File: src/rtl/hsv_core_div.sv
// Iterative RV M-extension divide unit (DIV/DIVU/REM/REMU) with restoring
// shift-subtract, sink/source handshake, flush req-ack and an output skid buffer.

package hsv_core_div_pkg;
   localparam int XLEN = 32;

   typedef logic [XLEN-1:0] word_t;

   typedef struct packed {
      word_t       pc;
      word_t       pc_increment;
      logic [4:0]  rd;
   } common_t;

   // op: 00 DIV, 01 DIVU, 10 REM, 11 REMU
   typedef struct packed {
      common_t     common;
      word_t       dividend;
      word_t       divisor;
      logic [1:0]  op;
   } div_data_t;

   typedef struct packed {
      logic        jump;
      logic        trap;
      common_t     common;
      word_t       result;
      logic        writeback;
      word_t       next_pc;
   } commit_data_t;
endpackage

module hs_skid_buffer #(
   parameter type T = logic
) (
   input  logic clk_core,
   input  logic rst_core_n,
   input  logic flush,
   input  T     in_data,
   input  logic in_valid,
   output logic in_ready,
   output T     out_data,
   output logic out_valid,
   input  logic out_ready
);
   logic full_q;
   T     buf_q;

   // Pass-through while empty; the buffer only fills when the sink stalls.
   assign in_ready  = ~full_q;
   assign out_valid = ~flush & (full_q | in_valid);
   assign out_data  = full_q ? buf_q : in_data;

   always_ff @(posedge clk_core or negedge rst_core_n) begin
      if (!rst_core_n)                   full_q <= 1'b0;
      else if (flush)                    full_q <= 1'b0;
      else if (full_q)                   full_q <= ~out_ready;
      else if (in_valid && !out_ready)   full_q <= 1'b1;
   end

   always_ff @(posedge clk_core) begin
      if (!full_q && in_valid) buf_q <= in_data;
   end
endmodule

module hsv_core_div
   import hsv_core_div_pkg::*;
#(
   parameter int XLEN           = hsv_core_div_pkg::XLEN,
   parameter int BITS_PER_CYCLE = 1
) (
   input  logic         clk_core,
   input  logic         rst_core_n,
   input  logic         flush_req,
   output logic         flush_ack,
   input  div_data_t    div_data,
   output logic         ready_o,
   input  logic         valid_i,
   output commit_data_t commit_data,
   input  logic         ready_i,
   output logic         valid_o
);
   localparam int N  = XLEN / BITS_PER_CYCLE;
   localparam int CW = $clog2(N + 1);

   typedef enum logic [1:0] {IDLE, CALC, DONE} state_t;

   state_t          state_q, state_d;
   logic [XLEN-1:0] rem_q, quo_q, dvs_q, res_q;
   logic [XLEN-1:0] rem_nx, quo_nx, quo_fix, rem_fix;
   logic [XLEN-1:0] a_abs, b_abs, special_res;
   logic [CW-1:0]   cnt_q;
   logic [1:0]      op_q;
   common_t         common_q;
   logic            q_neg_q, r_neg_q;
   logic            signed_op, a_neg, b_neg, div_zero, ovf, special;
   logic            accept, last_iter, out_valid, out_ready;
   commit_data_t    out_data;

   assign signed_op = ~div_data.op[0];
   assign a_neg     = signed_op & div_data.dividend[XLEN-1];
   assign b_neg     = signed_op & div_data.divisor[XLEN-1];
   assign a_abs     = a_neg ? -div_data.dividend : div_data.dividend;
   assign b_abs     = b_neg ? -div_data.divisor  : div_data.divisor;
   assign div_zero  = (div_data.divisor == '0);
   assign ovf       = signed_op & (div_data.dividend == {1'b1, {(XLEN-1){1'b0}}})
                      & (&div_data.divisor);
   assign special   = div_zero | ovf;

   // Both special cases reduce to "all ones / dividend / zero" selections.
   always_comb begin
      special_res = '0;
      if (div_data.op[1]) special_res = div_zero ? div_data.dividend : '0;
      else                special_res = div_zero ? '1 : div_data.dividend;
   end

   always_comb begin
      logic [XLEN:0]   r_ext;
      logic [XLEN-1:0] r, q;
      r     = rem_q;
      q     = quo_q;
      r_ext = '0;
      for (int k = 0; k < BITS_PER_CYCLE; k++) begin
         r_ext = {r, q[XLEN-1]};
         q     = {q[XLEN-2:0], 1'b0};
         if (r_ext >= {1'b0, dvs_q}) begin
            r_ext = r_ext - {1'b0, dvs_q};
            q[0]  = 1'b1;
         end
         r = r_ext[XLEN-1:0];
      end
      rem_nx = r;
      quo_nx = q;
   end

   assign quo_fix   = q_neg_q ? -quo_nx : quo_nx;
   assign rem_fix   = r_neg_q ? -rem_nx : rem_nx;
   assign last_iter = (cnt_q == CW'(N - 1));
   assign accept    = valid_i & ready_o;

   always_ff @(posedge clk_core) begin
      state_q <= state_d;
   end

   always_comb begin
      state_d   = state_q;
      ready_o   = 1'b0;
      out_valid = 1'b0;
      case (state_q)
         IDLE: begin
            ready_o = ~flush_req & out_ready;
            if (valid_i && ready_o) state_d = special ? DONE : CALC;
         end
         CALC: if (last_iter) state_d = DONE;
         DONE: begin
            out_valid = 1'b1;
            if (out_ready) state_d = IDLE;
         end
         default: state_d = IDLE;
      endcase
      if (flush_req) state_d = IDLE;
   end

   always_ff @(posedge clk_core) begin
      if (accept) begin
         op_q     <= div_data.op;
         common_q <= div_data.common;
         q_neg_q  <= a_neg ^ b_neg;
         r_neg_q  <= a_neg;
         dvs_q    <= b_abs;
         quo_q    <= a_abs;
         rem_q    <= '0;
         cnt_q    <= '0;
         res_q    <= special_res;
      end else if (state_q == CALC) begin
         quo_q <= quo_nx;
         rem_q <= rem_nx;
         cnt_q <= cnt_q + CW'(1);
         if (last_iter) res_q <= op_q[1] ? rem_fix : quo_fix;
      end
   end

   always_ff @(posedge clk_core or negedge rst_core_n) begin
      if (!rst_core_n) flush_ack <= 1'b1;
      else             flush_ack <= flush_req;
   end

   always_comb begin
      out_data           = '0;
      out_data.jump      = 1'b0;
      out_data.trap      = 1'b0;
      out_data.common    = common_q;
      out_data.result    = res_q;
      out_data.writeback = 1'b1;
      out_data.next_pc   = common_q.pc_increment;
   end

   hs_skid_buffer #(.T(commit_data_t)) u_skid (
      .clk_core   (clk_core),
      .rst_core_n (rst_core_n),
      .flush      (flush_req),
      .in_data    (out_data),
      .in_valid   (out_valid),
      .in_ready   (out_ready),
      .out_data   (commit_data),
      .out_valid  (valid_o),
      .out_ready  (ready_i)
   );
endmodule

File: config.mk
export PLATFORM = asap7
export DESIGN_NAME = hsv_core_div
export DESIGN_NICKNAME = d
export VERILOG_FILES = /design/src/rtl/hsv_core_div.sv
export SDC_FILE = /design/constraint.sdc
export NUM_CORES = 1
export LEC_CHECK = 0
export BUFFER_PORTS_ARGS = -buffer_cell BUFx4_ASAP7_75t_R
export CAP_MARGIN = 30
export CORE_ASPECT_RATIO = 0.75
export CORE_MARGIN = 1.5
export CORE_UTILIZATION = 65
export CORNER = TC
export DETAILED_ROUTE_END_ITERATION = 12
export PLACE_DENSITY = 0.9
export SLEW_MARGIN = 10
export SYNTH_ARGS = -nofsm -noshare
export SYNTH_HDL_FRONTEND = slang
export SYNTH_HIERARCHICAL = 1
export SYNTH_MINIMUM_KEEP_SIZE = 0
export SYNTH_SLANG_ARGS = --single-unit
File: constraint.sdc
# times in ps, capacitances in fF
create_clock -name clk_core -period 1100 [get_ports clk_core]
set_input_delay 220 -clock clk_core [delete_from_list [all_inputs] [get_ports clk_core]]
set_output_delay 220 -clock clk_core [all_outputs]
set_load 1 [all_outputs]
==> results of run 1 <==
==> layout make-up <==
| type | count | share of cell area |
|---|---|---|
| multi-input combinational | 1914 | 0.5625 |
| sequential | 346 | 0.2847 |
| timing repair buffer | 300 | 0.08996 |
| inverter | 200 | 0.02465 |
| clock buffer | 26 | 0.01873 |
| tap | 178 | 0.01462 |
| clock inverter | 7 | 0.003861 |
| tie | 8 | 0.0009858 |
==> cells in the mapped netlist (28+ instances only) <==
cell type  number
OA21x2        105
XNOR2x2       114
OA211x2        56
INVx1         200
NAND2x1        86
AOI21x1        34
XOR2x2         47
AND3x1        140
OAI21x1        31
OR2x2          28
AND4x1         54
BUFx2         132
AND2x2        125
DFFHQNx1      344
OAI22x1        29
OR3x1          56
AO21x1        517
BUFx3          32
NOR2x1        287
==> cell families (layout without fill, tap and decap cells) <==
kind of cell | Yosys count | after routing | share of synthesized area
AO/OA/AOI/OAI | 903 | 903 | 0.2963
AND/OR/NAND/NOR | 839 | 839 | 0.2367
buffers and inverters | 372 | 533 | 0.06937
flip-flops | 346 | 346 | 0.3126
XOR/XNOR | 161 | 161 | 0.07988
adder cells (fa/ha/maj) | 11 | 11 | 0.004691
other | 3 | 8 | 0.0004059
==> worst max path at each step <==
stage / from / slack [ps] / cells after the start / endpoint
after floorplan: div_data[6] / 298 / 14 / res_q[5]
after global placement: div_data[5] / 177 / 14 / res_q[6]
after detailed placement: div_data[5] / 165 / 14 / res_q[6]
after CTS: div_data[5] / 257 / 14 / res_q[6]
after global routing: div_data[5] / 242 / 14 / res_q[6]
final: div_data[5] / 245 / 14 / res_q[6]
==> per-stage QoR <==
stage	cell area (um2)	cells	total power (W)	hold WS (ps)	worst slack [ps]
2_1_floorplan	323.5	2640	0.001660	50.16	298.2
3_3_place_gp	345.3	2942	0.001845	52.15	176.9
3_5_place_dp	345.3	2942	0.001866	52.75	165.1
4_1_cts	353.3	2975	0.002121	52.82	256.7
5_1_grt	355.0	2979	0.002192	54.24	242.3
6_report	355.0	2979	0.002138	52.52	244.8
==> routing by layer <==
metal / up-vias / share of wire / track usage
M7: - / 0 / 0
M6: 2 / 0 / 0
M5: 4 / 0.044 / 0.03649
M4: 317 / 0.17 / 0.05958
M3: 2406 / 0.45 / 0.2755
M2: 13371 / 0.33 / 0.3351
M1: 9485 / - / -
==> flip-flops by register name, indices dropped and copies added, names as in the netlist <==
name           count
dvs_q             32
quo_q             32
common_q          69
cnt_q              6
res_q             32
u_skid/full_q      1
rem_q             32
u_skid/buf_q     136
state_q            2
r_neg_q            1
q_neg_q            1
op_q               1
flush_ack          1
==> power by group through the flow <==
| stage | registers (W) | clock network (W) | logic (W) |
|---|---|---|---|
| after floorplan | 0.000757 | 0 | 0.000903 |
| after global placement | 0.000783 | 0 | 0.00106 |
| after detailed placement | 0.000788 | 0 | 0.00108 |
| after CTS | 0.000775 | 0.000264 | 0.00108 |
| after global routing | 0.000785 | 0.000274 | 0.00113 |
| final | 0.000777 | 0.000265 | 0.00110 |
==> critical path, cell delays in order <==
cell	delay [ps]
BUFx4	25
OR5x1	59
OR4x1	54
OR4x1	53
OR3x1	52
OR4x1	52
OR4x1	50
OR5x1	67
OR5x1	72
NAND2x1	85
BUFx3	55
OA211x2	32
OR3x1	17
OA21x2	22
==> results.sh, run 1 <==
export IMPL_r2r_cells=14
export IMPL_final_cell_mix="AO21x1, DFFHQNx1, NOR2x1, BUFx4, INVx1"
export IMPL_syn_inst=2635
export IMPL_wl_m2_mm=2.683
export IMPL_cts_tree="done"
export IMPL_p_comb_frac=0.513
export IMPL_ctsHoldBuffers=0
export IMPL_areaGrowthSynthToFinish_pct=9.801
export IMPL_cts_buffers=19
export IMPL_cap_violations=0
export IMPL_p_switching_w=0.0008051
export IMPL_globalplace_congestion=0.6377
export IMPL_worstHoldStart="res_q[5]"
export IMPL_vias=25585
export IMPL_drt_iter0_markers=858
export IMPL_max_slew_margin=0.1511
export IMPL_synth_cell_type_count=47
export IMPL_fill_cells=2303
export IMPL_fin_util=0.7204
export IMPL_grt_pass1_wl_mm=12.19
export IMPL_pin_count=279
export IMPL_synth_top_cell_area_share=0.3103
export IMPL_grt_max_degree=212
export IMPL_fmax_ghz=1.169
export IMPL_worstMarginPinSlew_ps=271.7
export IMPL_postSynthAreaPerCell_um2=0.1227
export IMPL_setup_violations_final=0
export IMPL_nets=2930
export IMPL_drt_wl_total_mm=8.087
export IMPL_min_to="res_q[5]"
export IMPL_synth_top_area_cell="DFFHQNx1"
export IMPL_syn_area_um2=323.3
export IMPL_crit_path_start_kind="input pin"
export IMPL_finalHoldViolCount=0
export IMPL_drive_gt1_frac=0.3113
export IMPL_slew_viol_final=0
export IMPL_cp_max_fo=21
export IMPL_wl_m3_mm=3.667
export IMPL_min_period_over_period=0.7775
export IMPL_multi_input_comb_area_um2=199.6
export IMPL_reg2reg_from="dvs_q[22]"
export IMPL_powerDensity_nw_per_um2=6024
export IMPL_irDropWorstVdd_mv=1.991
export IMPL_leakagePower_nw=301.8
export IMPL_fp_row_count=71
export IMPL_fin_setup_tns_ps=0
export IMPL_period_needed_ps=855.2
export IMPL_switching_share=0.3765
export IMPL_timing_worst_setup_path_type="input pin to flip-flop"
export IMPL_p_seq_frac=0.364
export IMPL_synthArstFlopShare=0.005780
export IMPL_r2r_end="res_q[28]"
export IMPL_wl_per_cell_um=2.715
export IMPL_dp_hpwl_mm=6.055
export IMPL_cts_setup_buffers=0
export IMPL_die_w_um=28.75
export IMPL_io_buffers=278
export IMPL_n_antenna_cell=0
export IMPL_die_y_um=22.31
export IMPL_status="complete, no violations"
export IMPL_drtAntennaViolNets=0
export IMPL_worstPathRequired_ps=1172
export IMPL_ys_ff_latch=346
export IMPL_route_m4_wl_mm=1.377
export IMPL_synth_area_leaders="DFFHQNx1, AO21x1, NOR2x1, XNOR2x2, AND3x1"
export IMPL_mostFrequentLayoutCell="AO21x1"
export IMPL_seq_area_frac_synth=0.3126
export IMPL_cts_htree_levels=1
export IMPL_grt_overflow_total=0
export IMPL_grt_use_total=0.1443
export IMPL_drt_pass1_iterations=7
export IMPL_clockRootBuffer="BUFx8"
export IMPL_core_um2=492.7
export IMPL_cp_arrival_ps=928
export IMPL_r2r_setup_slack_ps=398
export IMPL_seq_area_um2=101.1
export IMPL_hold_path_cell_count=1
export IMPL_avgViaCountPerCell=8.588
export IMPL_rsz0062_at_grt="false"
export IMPL_worstSkewPairLatency_ps=92
export IMPL_clk_path_buf_depth=3
export IMPL_grt_pass1_vias=22541
export IMPL_clkSinkCount=346
export IMPL_cp_end_kind="flip-flop"
export IMPL_cts_resized=0
export IMPL_die_area_um2=641.5
export IMPL_yosys_warnings=33
export IMPL_hold_class="flip-flop to flip-flop"
export IMPL_start_util=0.6561
export IMPL_p_int_w=0.001333
export IMPL_path_clk_slew_ps=18
export IMPL_synthFlopType="DFFHQNx1"
export IMPL_drc=0
export IMPL_power_frac_clock=0.124
export IMPL_fin_skew_ps=9.986
Power figures use the tool's default switching activity.
==> inputs of run 2 (changes only) <==
--- a/config.mk
+++ b/config.mk
@@ -9,10 +9,10 @@
 export CAP_MARGIN = 30
 export CORE_ASPECT_RATIO = 0.75
 export CORE_MARGIN = 1.5
-export CORE_UTILIZATION = 65
+export CORE_UTILIZATION = 54
 export CORNER = TC
 export DETAILED_ROUTE_END_ITERATION = 12
-export PLACE_DENSITY = 0.9
+export PLACE_DENSITY = 0.8
 export SLEW_MARGIN = 10
 export SYNTH_ARGS = -nofsm -noshare
 export SYNTH_HDL_FRONTEND = slang
==> constraint.sdc (replaced) <==
# times in ps, capacitances in fF
create_clock -name clk_core -period 720 [get_ports clk_core]
set_input_delay 144 -clock clk_core [delete_from_list [all_inputs] [get_ports clk_core]]
set_output_delay 144 -clock clk_core [all_outputs]
set_load 1 [all_outputs]
==> run 2 against run 1 <==
Against the previous run:
- critical path depth did not move
- cell area rose by 0.46%
- the flow now finishes with violations (max-slew violations)
- global-route usage fell by 2.0 points
- critical endpoint is now res_q[28]
- clock skew rose by 0.93 ps
- die area rose by 18%
- critical path type is now flip-flop to flip-flop
- count of clock-buffer cells in the layout rose by 2
==> results.sh, run 2 (same netlist as run 1, synthesis figures left out) <==
export IMPL_cap_violations=0
export IMPL_mostFrequentLayoutCell="AO21x1"
export IMPL_seq_area_um2=101.1
export IMPL_clk_path_buf_depth=3
export IMPL_fin_skew_ps=10.91
export IMPL_drive_gt1_frac=0.3173
export IMPL_timing_worst_setup_path_type="flip-flop to flip-flop"
export IMPL_clockRootBuffer="BUFx8"
export IMPL_powerDensity_nw_per_um2=9211
export IMPL_die_y_um=24.19
export IMPL_leakagePower_nw=304.2
export IMPL_globalplace_congestion=0.6234
export IMPL_start_util=0.5446
export IMPL_cp_arrival_ps=750
export IMPL_irDropWorstVdd_mv=2.976
export IMPL_largest_register_ffs=136
export IMPL_wl_m2_mm=2.926
export IMPL_biggestRegsByFlops="u_skid/buf_q: 136 flops, common_q: 69 flops"
export IMPL_top_register="u_skid/buf_q"
export IMPL_fp_row_count=78
export IMPL_drt_wl_total_mm=8.166
export IMPL_drtAntennaViolNets=0
export IMPL_core_um2=593.6
export IMPL_wl_per_cell_um=2.704
export IMPL_reg2reg_from="dvs_q[23]"
export IMPL_final_cell_mix="AO21x1, DFFHQNx1, NOR2x1, BUFx4, INVx1"
export IMPL_dp_hpwl_mm=6.120
export IMPL_cts_buffers=19
export IMPL_drt_iter0_markers=756
export IMPL_clkSinkCount=346
export IMPL_fin_setup_tns_ps=0
export IMPL_grt_pass1_vias=22331
export IMPL_grt_use_total=0.1240
export IMPL_cp_max_fo=27
export IMPL_grt_max_degree=153
export IMPL_drc=0
export IMPL_path_clk_slew_ps=21
export IMPL_cts_htree_levels=1
export IMPL_cts_tree="done"
export IMPL_cts_setup_buffers=0
export IMPL_drt_pass1_iterations=4
export IMPL_grt_pass1_wl_mm=12.26
export IMPL_die_w_um=31.25
export IMPL_cts_resized=0
export IMPL_slew_viol_final=63
export IMPL_cp_end_kind="flip-flop"
export IMPL_crit_path_start_kind="flip-flop"
export IMPL_rsz0062_at_grt="false"
export IMPL_pin_count=279
export IMPL_worstSkewPairLatency_ps=95
export IMPL_worstMarginPinSlew_ps=405.5
export IMPL_fmax_ghz=1.477
export IMPL_fill_cells=2964
export IMPL_setup_violations_final=0
export IMPL_finalHoldViolCount=0
export IMPL_die_area_um2=756.0
export IMPL_status="complete, but fails checks"
export IMPL_avgViaCountPerCell=8.376
export IMPL_min_period_over_period=0.9400
export IMPL_period_needed_ps=676.8
export IMPL_violations="max-slew violations"
export IMPL_wl_m3_mm=3.744
export IMPL_areaGrowthSynthToFinish_pct=10.31
export IMPL_nets=2952
export IMPL_vias=25295
export IMPL_io_buffers=278
export IMPL_hold_class="input pin to async pin"
export IMPL_worstPathRequired_ps=794
export IMPL_route_m4_wl_mm=1.210
export IMPL_p_total_w=0.003284
export IMPL_n_antenna_cell=0
export IMPL_ctsHoldBuffers=0
export IMPL_max_slew_margin=-0.2671
export IMPL_multi_input_comb_area_um2=199.7
export IMPL_grt_overflow_total=0
export IMPL_fin_util=0.6007
export IMPL_startpoint="dvs_q[23]"
run 2: cell types whose count changed in the layout (fill, tap and decap cells not counted), moves of 2 or more:
cell,change
BUFx10,+2
BUFx24,-2
BUFx3,+20
BUFx6f,+2
CKINVDCx5p33,-2
INVx8,+2
run 2: final cells by class:
type / instances / area share
inverter: 200 / 0.02453
tap: 196 / 0.01603
timing repair buffer: 322 / 0.09396
sequential: 346 / 0.2834
clock inverter: 6 / 0.001963
tie: 8 / 0.0009813
multi-input combinational: 1914 / 0.5599
clock buffer: 28 / 0.01918
run 2: where the power goes:
group | switching [W] | total (W) | internal, W
Combinational | 0.000812 | 0.00170 | 0.000884
Clock | 0.000208 | 0.000410 | 0.000202
Sequential | 0.000217 | 0.00118 | 0.000962
run 2: path summary, 6_finish.rpt:
path	endpoint	cells after the start	slack, ps
setup reg to reg	res_q[28]	14	43
max in group asynchronous	flush_ack	1	651
min in group clk_core	res_q[14]	1	53
hold reg to reg	res_q[14]	1	53
hold / removal	flush_ack	1	43
setup / recovery	res_q[28]	14	43
run 2: through the flow:
step / instances / worst slack, ps / area, um2 / hold WS [ps]
after global placement: 2984 / 12.02 / 348.3 / 53.69
after detailed placement: 2985 / 6.699 / 348.6 / 54.23
after CTS: 3019 / 56.48 / 356.1 / 40.88
after floorplan: 2640 / 4.821 / 323.5 / 50.16
after global routing: 3020 / 35.25 / 356.6 / 38.84
final: 3020 / 43.17 / 356.6 / 43.48
run 2: per-layer routing:
| layer | GRT usage | share of wire | up-vias |
|---|---|---|---|
| M6 | 0 | 0.00049 | 0 |
| M1 | - | - | 9530 |
| M7 | 0 | 0 | - |
| M4 | 0.04811 | 0.15 | 262 |
| M5 | 0.02063 | 0.034 | 4 |
| M3 | 0.2409 | 0.46 | 2008 |
| M2 | 0.2959 | 0.36 | 13491 |
run 2: worst max-delay path, stage by stage (launching register included):
cell and delay [ps]:
DFFHQNx1 79, XNOR2x2 51, AND4x1 39, AND2x2 34
AND3x1 17, OR3x1 43, NOR2x1 26, BUFx3 48
AND4x1 49, OA222x2 44, AND4x1 51, AND4x1 70
OA211x2 44, AO31x2 23, OA211x2 26
